**src/rtl/frame_flusher_pkg.sv**
```systemverilog
// rtl/frame_flusher_pkg.sv - shared screen geometry, colour width and flusher state encoding
package frame_flusher_pkg;

    localparam int SCREEN_W = 160;
    localparam int SCREEN_H = 120;
    localparam int COLOUR_W = 6;
    localparam logic [COLOUR_W-1:0] BG_COLOUR = 6'h00;

    typedef enum logic [1:0] {
        ST_IDLE  = 2'd0,
        ST_SCAN  = 2'd1,
        ST_DRAIN = 2'd2
    } state_t;

endpackage

```
**src/rtl/frame_flusher_raster_counter.sv**
```systemverilog
// rtl/frame_flusher_raster_counter.sv - x/y raster counter with enable, clear and last-pixel flag
module raster_counter #(
    parameter int SCREEN_W = 160,
    parameter int SCREEN_H = 120
) (
    input  logic       clk,
    input  logic       resetn,
    input  logic       clr,
    input  logic       en,
    output logic [7:0] x,
    output logic [7:0] y,
    output logic       last
);

    localparam logic [7:0] X_LAST = 8'(SCREEN_W - 1);
    localparam logic [7:0] Y_LAST = 8'(SCREEN_H - 1);

    logic x_last;

    assign x_last = (x == X_LAST);
    assign last   = x_last && (y == Y_LAST);

    always_ff @(posedge clk or negedge resetn) begin
        if (!resetn) begin
            x <= 8'd0;
            y <= 8'd0;
        end else if (clr) begin
            x <= 8'd0;
            y <= 8'd0;
        end else if (en) begin
            if (x_last) begin
                x <= 8'd0;
                y <= y + 8'd1;
            end else begin
                x <= x + 8'd1;
            end
        end
    end

endmodule

```
**src/rtl/frame_flusher.sv**
```systemverilog
// rtl/frame_flusher.sv - sweeps one frame of coordinates through the decoders into vga_adapter writes
module frame_flusher #(
    parameter int SCREEN_W = frame_flusher_pkg::SCREEN_W,
    parameter int SCREEN_H = frame_flusher_pkg::SCREEN_H,
    parameter logic [frame_flusher_pkg::COLOUR_W-1:0] BG_COLOUR = frame_flusher_pkg::BG_COLOUR
) (
    input  logic                                   clk,
    input  logic                                   resetn,
    input  logic                                   start,
    input  logic                                   pause,
    output logic [7:0]                             flush_x,
    output logic [7:0]                             flush_y,
    input  logic [frame_flusher_pkg::COLOUR_W-1:0] pix_colour,
    input  logic                                   pix_enable,
    output logic [7:0]                             vga_x,
    output logic [7:0]                             vga_y,
    output logic [frame_flusher_pkg::COLOUR_W-1:0] vga_colour,
    output logic                                   vga_plot,
    output logic                                   busy,
    output logic                                   done
);

    import frame_flusher_pkg::*;

    state_t state, state_nxt;
    logic   last;
    logic   capture;
    logic   scan_en;
    logic   cnt_clr;

    // A paused cycle neither captures nor advances, so the held pixel is written once on resume.
    assign capture = (state == ST_SCAN) && !pause;
    assign scan_en = capture && !last;
    assign cnt_clr = (state != ST_SCAN);
    assign busy    = (state != ST_IDLE);

    raster_counter #(
        .SCREEN_W (SCREEN_W),
        .SCREEN_H (SCREEN_H)
    ) u_raster_counter (
        .clk    (clk),
        .resetn (resetn),
        .clr    (cnt_clr),
        .en     (scan_en),
        .x      (flush_x),
        .y      (flush_y),
        .last   (last)
    );

    always_ff @(posedge clk or negedge resetn) begin
        if (!resetn) begin
            state <= ST_IDLE;
        end else begin
            state <= state_nxt;
        end
    end

    always_comb begin
        state_nxt = state;
        case (state)
            ST_IDLE:  if (start) state_nxt = ST_SCAN;
            ST_SCAN:  if (capture && last) state_nxt = ST_DRAIN;
            ST_DRAIN: state_nxt = ST_IDLE;
            default:  state_nxt = ST_IDLE;
        endcase
    end

    always_ff @(posedge clk or negedge resetn) begin
        if (!resetn) begin
            vga_x      <= 8'd0;
            vga_y      <= 8'd0;
            vga_colour <= '0;
            vga_plot   <= 1'b0;
            done       <= 1'b0;
        end else begin
            vga_plot <= capture;
            done     <= (state == ST_DRAIN);
            if (capture) begin
                vga_x      <= flush_x;
                vga_y      <= flush_y;
                vga_colour <= pix_enable ? pix_colour : BG_COLOUR;
            end
        end
    end

endmodule

```
**config.mk**
```make
export PLATFORM = asap7
export DESIGN_NAME = frame_flusher
export DESIGN_NICKNAME = d
export VERILOG_FILES = /design/src/rtl/frame_flusher_pkg.sv /design/src/rtl/frame_flusher_raster_counter.sv /design/src/rtl/frame_flusher.sv
export SDC_FILE = /design/constraint.sdc
export NUM_CORES = 1
export LEC_CHECK = 0
export BUFFER_PORTS_ARGS = -buffer_cell BUFx2_ASAP7_75t_R
export CORE_MARGIN = 1.2
export CORE_UTILIZATION = 39
export CORNER = TC
export DETAILED_ROUTE_END_ITERATION = 6
export PLACE_DENSITY = 0.66
export SLEW_MARGIN = 5
export SYNTH_ARGS = -nofsm -noshare
export SYNTH_HDL_FRONTEND = slang
export SYNTH_SLANG_ARGS = --single-unit
```
**constraint.sdc**
```tcl
# times in ps, capacitances in fF
create_clock -name clk -period 680 [get_ports clk]
set_input_delay 102 -clock clk [delete_from_list [all_inputs] [get_ports clk]]
set_output_delay 102 -clock clk [all_outputs]
set_load 3 [all_outputs]
```
==> run_results.csv, run 1 <==
group,metric,value,unit
grt,grt_pass1_vias,1867,
die,die_area,126,um2
setup_path,timing.critical_path.from_type,"flip-flop",
synth,yosys_register_bits,42,
clock_tree,hold_buffers,0,
die,die_x,11.2,um
clock_tree,path_clk_slew,35,ps
cells_and_area,fin_nets,310,
clock_tree,cts_setup_buffers,0,
worst_hold_path,hp-class,"reg -> reg",
grt,grt_start_max_net_pins,43,
cells_and_area,area_growth_syn_to_layout,23.6,%
sta,finalClockSkew,5.29,ps
setup_path,critPathLaunch,"state[0]",
synth,syn_inst,209,
synth,ys.flop_type,"DFFASRHQNx1",
clock_tree,cts_resized,0,
sta,hold_viol,0,
clock_tree,clock_sinks,42,
pwr,p_leak,25.3,nW
synth,seq_area_frac_synth,0.522,
synth,async_reset_ff_frac,1.00,
run_status,status,"completed",
pwr,power_density,4850,nW/um2
detailed_routing,drc_errors,0,
cells_and_area,final_cells,362,
detailed_routing,num_vias,2174,
placement,port-buffer-count,51,
synth,synth_area_leaders,"DFFASRHQNx1, INVx1, OR3x1",
setup_path,path_cells,"INVx1 -> NAND2x1 -> OR2x2 -> INVx1 -> OA211x2 -> AO21x1",
synth,synth_cell_types,24,
setup_path,path_buf_inv,2,
placement,placed_cell_area,37.1,um2
placement,place_congestion,0.537,
setup_path,regToRegSetupSlack,283,ps
sta,rsz0062_at_grt,"no",
synth,yosys.area.top_type,"DFFASRHQNx1",
die,fp.dieH,11.2,um
setup_path,critPathTopFamily,"simple AND/OR/NAND/NOR gates",
worst_hold_path,hp-start,"vga_colour[1]",
detailed_routing,wire_per_inst,1.62,um
setup_path,slowest_delay,79,ps
detailed_routing,first_pass_iters,3,
placement,post-dp-hpwl,428,um
setup_path,crit_required,732,ps
clock_tree,h-tree-depth,2,
setup_path,critPathKind,"reg -> reg",
pwr,vdd_drop_max,0.00116,V
detailed_routing,wl,586,um
pwr,p_total,0.000183,W
placement,placed_cells,356,
sta,timing.fmax,2520,MHz
detailed_routing,avgViaCountPerCell,6.01,
worst_hold_path,hold_end,"vga_colour[1]",
die,num_rows,32,
synth,synth_top_area_share,0.522,
die,core-area,75.6,um2
setup_path,cp_max_fo,26,
grt,grt_usage,0.0573,
setup_path,cpMostUsedCell,"INVx1",
clock_tree,numCtsBuffers,5,
die,initial_utilization,0.403,
clock_tree,clockBufferDepth,2,
sta,setup_viol,0,
flow_run,cap_violations,0,
setup_path,crit_arrival,449,ps
synth,synth_warnings,1,
grt,grt_pass1_wl,918,um
sta,tns,0,ps
cells_and_area,fillCellCount,447,
clock_tree,insertion_delay,54,ps
clock_tree,cts_root_buf,"BUFx2",
clock_tree,cts_tree,"done",
setup_path,end_kind,"flip-flop",
setup_path,rr_endpoint,"u_raster_counter.x[5]",
sta,tightest_slew,185,ps
cells_and_area,diodes,0,
synth,avgSynthCellArea,0.146,um2
sta,fin_crit_sh,0.583,
cells_and_area,final_cell_area,37.7,um2
setup_path,critPathSlowestCell,"OA211x2",
sta,finalMaxSlewViolations,0,
detailed_routing,ant_nets,0,
sta,fin_crit,397,ps
worst_hold_path,holdPathStages,2,
sta,relSlewSlack,0.421,
setup_path,reg2reg_depth,6,
cells_and_area,drive_above_1_share,0.326,
synth,syn_area,30.5,um2
grt,grt_overflow_total,0,
die,io-pin-count,52,
cells_and_area,multi_input_area,11.9,um2
setup_path,r2r_start,"state[0]",
cells_and_area,regArea,15.9,um2
detailed_routing,drt_iter0_markers,73,
[layer usage]
layer / wire [um] / global-route usage / vias up
M3: 274 / 0.105 / 129
M7: 0 / 0 / -
M6: 0 / 0 / 0
M2: 219 / 0.133 / 1191
M5: 28 / 0.0246 / 0
M4: 63 / 0.0193 / 38
M1: - / - / 816
[cell families after synthesis]
logic type / Yosys count / share of synthesized area
and+or+nand+nor: 64 / 0.202
buffers and inverters: 52 / 0.0856
DFF: 42 / 0.522
other: 1 / 0.00143
AOI/OAI and AO/OA: 42 / 0.144
xor gates and xnor gates: 8 / 0.0450
[per-stage QoR]
step,hold slack [ps],util,setup WS (ps)
after floorplan,73.5,-,368
after global placement,69.8,0.491,285
after detailed placement,70.1,0.491,281
after CTS,68.4,0.498,290
after global routing,68.9,0.498,269
final,67.6,0.498,283
[registers in the layout, indices dropped and copies added (netlist names)]
name	count
vga_y	8
u_raster_counter.y	8
vga_x	8
state	2
vga_plot	1
vga_colour	6
u_raster_counter.x	8
done	1
[where the power goes]
| group | switching [W] | internal (W) | leakage (nW) |
|---|---|---|---|
| registers | 0.00000869 | 0.0000713 | 6.92 |
| clock network | 0.0000217 | 0.0000125 | 0.580 |
| logic | 0.0000363 | 0.0000320 | 17.8 |
[worst max-delay path by stage]
stage / endpoint / slack, ps / depth (start not counted)
floorplan: u_raster_counter.y[6] / 368 / 6
global placement: u_raster_counter.x[5] / 285 / 5
detailed placement: u_raster_counter.x[5] / 281 / 5
CTS: u_raster_counter.x[5] / 290 / 6
global route: u_raster_counter.x[5] / 269 / 6
finish: u_raster_counter.x[5] / 283 / 6
[cell usage in the layout, fill, tap and decap left out, drive strengths merged]
| master | netlist | routed |
|---|---|---|
| BUF | 9 | 57 |
| INV | 43 | 43 |
| DFFASRHQN | 42 | 42 |
| TIEHI | 1 | 42 |
| OR3 | 20 | 20 |
| OA21 | 16 | 16 |
| AO21 | 10 | 10 |
| AND2 | 10 | 10 |
| OA211 | 8 | 8 |
| AND3 | 8 | 8 |
| XNOR2 | 8 | 8 |
| OR4 | 7 | 7 |
| OR5 | 6 | 6 |
| OAI21 | 6 | 6 |
| NOR2 | 5 | 5 |
| OR2 | 4 | 4 |
| NAND2 | 2 | 2 |
| NOR3 | 1 | 1 |
| AND5 | 1 | 1 |
| AO22 | 1 | 1 |
| AO32 | 1 | 1 |
[worst reg2reg max path, delay by kind of cell (launching register included)]
family | cells | stage delay (ps)
compound gates | 2 | 108
buf+inv | 2 | 100
simple gates | 2 | 117
flops | 1 | 71
[area by class of cell]
cell class	instances	area share
clock buffer	6	0.0143
inverter	43	0.0499
multi-input combinational	114	0.316
sequential	42	0.423
tap	64	0.0495
tie	42	0.0488
timing repair buffer	51	0.0987
[Yosys cell counts, drive strengths merged, types with 4 or more instances]
library cell  instances
OAI21                 6
OA21                 16
AND3                  8
OR2                   4
OA211                 8
NOR2                  5
BUF                   9
OR5                   6
AO21                 10
OR4                   7
AND2                 10
INV                  43
OR3                  20
XNOR2                 8
DFFASRHQN            42
Power figures use the tool's default switching activity.
==> inputs of run 2 (changes only) <==
- PLACE_DENSITY: 0.66 -> 0.68
- clock period: 680 -> 330 ps (I/O delays scaled with it)
==> run 2 against run 1 <==
Against the previous run: sequential power up 97%; critical endpoint is now u_raster_counter.y[5]; setup slack worse by 250 ps; highest routed layer unchanged; register-to-register slack worse by 250 ps.
==> run_results.csv, run 2 (synthesis results as in run 1) <==
group,metric,value,unit
placement,place_congestion,0.525,
sta,rsz0062_at_grt,"no",
grt,grt_usage,0.0623,
detailed_routing,drt_iter0_markers,66,
sta,finalClockSkew,5.78,ps
placement,post-dp-hpwl,460,um
setup_path,rr_endpoint,"u_raster_counter.y[5]",
die,die_area,126,um2
setup_path,cpMostUsedCell,"OR5x1",
detailed_routing,drc_errors,0,
placement,port-buffer-count,51,
pwr,p_leak,27.0,nW
setup_path,path_cells,"OR5x1 -> OR4x1 -> OR5x1 -> XNOR2x1 -> AND2x4",
clock_tree,cts_resized,0,
die,fp.dieH,11.2,um
pwr,comb_power_share,0.415,
setup_path,end_kind,"flip-flop",
setup_path,timing.critical_path.from_type,"flip-flop",
pwr,power_density,10100,nW/um2
setup_path,crit_arrival,340,ps
setup_path,critPathKind,"reg -> reg",
sta,timing.fmax,3330,MHz
die,num_rows,32,
clock_tree,path_clk_slew,38,ps
detailed_routing,avgViaCountPerCell,6.05,
worst_hold_path,hp-start,"pix_colour[1]",
cells_and_area,diodes,0,
detailed_routing,wire_per_inst,1.66,um
setup_path,critPathSlowestCell,"OR4x1",
sta,tightest_slew,186,ps
setup_path,r2r_start,"u_raster_counter.x[4]",
clock_tree,clock_sinks,42,
setup_path,reg2reg_depth,5,
cells_and_area,fin_nets,322,
pwr,internal_power,0.000247,W
grt,use_m3,0.121,
worst_hold_path,holdPathStages,3,
cells_and_area,area_growth_syn_to_layout,27.4,%
sta,relSlewSlack,0.420,
grt,busiest_layer,"M2",
die,die_x,11.2,um
pwr,vdd_drop_max,0.00281,V
clock_tree,h-tree-depth,2,
sta,finalMaxSlewViolations,0,
clock_tree,hold_buffers,0,
pwr,p_total,0.000391,W
setup_path,crit_required,369,ps
pwr,p_seq_frac,0.405,
grt,use_m2,0.139,
clock_tree,cts_tree,"done",
detailed_routing,num_vias,2274,
clock_tree,numCtsBuffers,5,
flow_run,cap_violations,0,
sta,setup_viol,0,
die,io-pin-count,52,
setup_path,critPathTopFamily,"simple AND/OR/NAND/NOR gates",
clock_tree,cts_root_buf,"BUFx2",
detailed_routing,ant_nets,0,
pwr,p_switching,0.000144,W
cells_and_area,drive_above_1_share,0.356,
setup_path,path_buf_inv,0,
setup_path,regToRegSetupSlack,30,ps
run_status,status,"completed",
cells_and_area,layout_commonest_cell,"BUFx2",
clock_tree,cts_setup_buffers,0,
worst_hold_path,hold_end,"vga_colour[1]",
pwr,p_clk_frac,0.180,
sta,hold_viol,0,
grt,grt_overflow_total,0,
setup_path,slowest_delay,67,ps
setup_path,cp_max_fo,10,
worst_hold_path,hp-class,"in -> reg",
detailed_routing,wl,624,um
grt,grt_pass1_wl,995,um
setup_path,critPathLaunch,"u_raster_counter.x[4]",
sta,layout_setup_ws,29.6,ps
die,initial_utilization,0.403,
grt,grt_util_m4,0.0186,
sta,tns,0,ps
cells_and_area,final_cell_mix,"BUFx2, INVx1, DFFASRHQNx1, TIEHIx1, OR3x1",
detailed_routing,first_pass_iters,2,
clock_tree,clockBufferDepth,2,
placement,dp_slack,35.4,ps
grt,grt_pass1_vias,2068,
die,core-area,75.6,um2
clock_tree,insertion_delay,54,ps
sta,fin_crit,300,ps
sta,fin_crit_sh,0.910,
grt,grt_start_max_net_pins,43,
pwr,p_sw_frac,0.368,
run 2: cell count changes in the layout (fill, tap and decap cells not counted):
| cell | change |
|---|---|
| BUFx2 | +2 |
| BUFx3 | +11 |
| BUFx6f | +1 |
| BUFx8 | -1 |
| INVx3 | +1 |
run 2: worst max path at each step:
stage | cells after the start | endpoint | slack (ps)
floorplan | 6 | u_raster_counter.y[6] | 18
global placement | 5 | u_raster_counter.x[7] | 40
detailed placement | 5 | u_raster_counter.x[7] | 35
CTS | 5 | u_raster_counter.y[5] | 29
global route | 5 | u_raster_counter.y[2] | 21
finish | 5 | u_raster_counter.y[5] | 30
run 2: metrics by stage:
stage | cell area [um2] | hold slack, ps | utilization | std cells
floorplan | 32.3 | 28.3 | - | 250
global placement | 38.2 | 69.6 | 0.506 | 368
detailed placement | 38.2 | 69.7 | 0.506 | 368
CTS | 38.8 | 18.7 | 0.514 | 376
global route | 38.8 | 16.7 | 0.514 | 376
finish | 38.8 | 20.2 | 0.514 | 376
run 2: layout make-up:
| type | instances | area [um2] |
|---|---|---|
| clock buffers | 7 | 0.510 |
| flip-flops and latches | 42 | 15.9 |
| multi-input cells | 114 | 11.9 |
| fillers | 443 | 36.8 |
| repair buffers | 63 | 4.83 |
| inverters | 43 | 1.88 |
| clock inverters | 1 | 0.0729 |
| well taps | 64 | 1.87 |
| tie cells | 42 | 1.84 |
run 2: worst reg2reg max path, stage by stage, from the launching register on:
cell and delay (ps):
DFFASRHQNx1 67, OR5x1 53, OR4x1 67, OR5x1 61, XNOR2x1 17, AND2x4 21
run 2: power groups by stage:
stage / logic (W) / clock network [W] / registers [W]
final: 0.000162 / 0.0000704 / 0.000158
after global placement: 0.000162 / 0 / 0.000162
after global routing: 0.000171 / 0.0000765 / 0.000159
after detailed placement: 0.000163 / 0 / 0.000162
after floorplan: 0.000104 / 0 / 0.000166
after CTS: 0.000164 / 0.0000718 / 0.000158
run 2: layer usage:
metal / vias to the layer above / wire length (um)
M5: 0 / 33
M3: 162 / 300
M4: 38 / 66
M2: 1231 / 225
M1: 843 / -
M7: - / 0
M6: 0 / 0
==> inputs of run 3 (changes only) <==
- CTS_BUF_LIST: default -> BUFx4_ASAP7_75t_R
- PLACE_DENSITY: 0.68 -> 0.66
- clock period: 330 -> 340 ps (I/O delays scaled with it)
==> run 3 against run 2 <==
Against the previous run: critical path depth unchanged; final cell count fell by 1.1%; sequential share of layout area grew 0.29 points; setup slack worse by 7.4 ps; fmax decreased by 5.5%; die area unchanged; routed wire length decreased by 2.4%; via count decreased by 2.4%; sequential power is essentially flat; combinational power is 7% lower; global-route usage fell by 0.14 points; total power fell by 2.7%; critical path type unchanged; largest cell class unchanged; largest power group is now sequential cells; highest routed layer unchanged.
==> run_results.csv, run 3 (synthesis results as in run 1) <==
group,metric,value,unit
run_status,status,"completed",
detailed_routing,num_vias,2220,
detailed_routing,wl_m2,241,um
sta,relSlewSlack,0.428,
cells_and_area,layout_commonest_cell,"BUFx2",
die,initial_utilization,0.403,
placement,port-buffer-count,51,
cells_and_area,final_cells,372,
detailed_routing,dr_wl_m3,290,um
die,num_rows,32,
sta,layout_setup_ws,22.2,ps
placement,dp_slack,25.1,ps
detailed_routing,wl,609,um
placement,post-dp-hpwl,432,um
clock_tree,h-tree-depth,2,
setup_path,timing.critical_path.from_type,"flip-flop",
detailed_routing,wl_m4,45,um
grt,grt_start_max_net_pins,43,
cells_and_area,fillCellCount,466,
cells_and_area,area_growth_syn_to_layout,26.4,%
detailed_routing,drt_iter0_markers,51,
detailed_routing,drc_errors,0,
grt,grt_pass1_vias,2051,
flow_run,cap_violations,0,
sta,hold_viol,0,
sta,finalMaxSlewViolations,0,
grt,grt_usage,0.0609,
pwr,p_leak,26.7,nW
worst_hold_path,hp-class,"in -> reg",
clock_tree,numCtsBuffers,5,
cells_and_area,diodes,0,
sta,fin_crit_sh,0.935,
placement,placed_cells,365,
placement,place_congestion,0.526,
clock_tree,path_clk_slew,25,ps
setup_path,crit_arrival,358,ps
clock_tree,clockBufferDepth,2,
setup_path,cp_max_fo,10,
sta,fin_crit,318,ps
clock_tree,hold_buffers,0,
sta,timing.fmax,3150,MHz
sta,tns,0,ps
sta,tightest_slew,183,ps
sta,rsz0062_at_grt,"no",
die,core-area,75.6,um2
clock_tree,cts_tree,"done",
clock_tree,cts_setup_buffers,0,
pwr,power_density,9860,nW/um2
grt,grt_pass1_wl,981,um
detailed_routing,avgViaCountPerCell,5.97,
clock_tree,clock_sinks,42,
detailed_routing,ant_nets,0,
cells_and_area,fin_nets,319,
setup_path,crit_required,380,ps
detailed_routing,wire_per_inst,1.64,um
cells_and_area,fin_util,0.510,
sta,finalClockSkew,4.29,ps
clock_tree,cts_root_buf,"BUFx4",
die,io-pin-count,52,
clock_tree,cts_resized,0,
die,fp.dieH,11.2,um
die,die_area,126,um2
pwr,vdd_drop_max,0.00249,V
cells_and_area,final_cell_mix,"BUFx2, INVx1, DFFASRHQNx1, TIEHIx1, OR3x1",
setup_path,critPathKind,"reg -> reg",
cells_and_area,drive_above_1_share,0.347,
die,die_x,11.2,um
detailed_routing,first_pass_iters,3,
sta,whs,24.0,ps
setup_path,end_kind,"flip-flop",
sta,setup_viol,0,
grt,grt_overflow_total,0,
clock_tree,insertion_delay,57,ps
## run 3: worst max-delay path, stage by stage, from the launching register on
cell	delay (ps)
DFFASRHQNx1	74
OR5x1	56
OR4x1	67
NOR2x1	49
OA211x2	39
AO21x1	16
## run 3: layer usage
layer  vias up  part of all wire  GRT usage
M7           -                 0          0
M6           0                 0          0
M5           0             0.053     0.0269
M4          38             0.074     0.0180
M3         124              0.48      0.119
M2        1224              0.40      0.135
M1         834                 -          -
## run 3: final cells by class
class | instances | area, um2 | share of cell area
sequential | 42 | 15.9 | 0.413
multi-input combinational | 114 | 11.9 | 0.309
tie | 42 | 1.84 | 0.0477
inverter | 43 | 1.88 | 0.0488
clock inverter | 2 | 0.117 | 0.00303
timing repair buffer | 60 | 4.51 | 0.117
tap | 64 | 1.87 | 0.0484
clock buffer | 5 | 0.510 | 0.0132
## run 3: final timing paths
kind	startpoint	slack, ps	end	cells after the start
worst max-delay path	u_raster_counter.x[3]	22	u_raster_counter.x[7]	5
worst min-delay path	start	24	state[0]	2
worst max register to register	u_raster_counter.x[3]	22	u_raster_counter.x[7]	5
worst min register to register	vga_colour[2]	69	vga_colour[2]	2
max in group asynchronous	resetn	276	u_raster_counter.x[4]	1
min in group asynchronous	resetn	25	vga_x[1]	1
## run 3: where the power goes
part / internal, W / switching, W
Sequential: 0.000143 / 0.0000129
Combinational: 0.0000704 / 0.0000791
Clock: 0.0000283 / 0.0000461
Total: 0.000242 / 0.000138
## run 3: metrics by stage
stage / area [um2] / total power [W]
3_5_place_dp: 37.9 / 0.000310
2_1_floorplan: 32.3 / 0.000262
3_3_place_gp: 37.9 / 0.000309
6_report: 38.5 / 0.000380
4_1_cts: 38.5 / 0.000383
5_1_grt: 38.5 / 0.000395
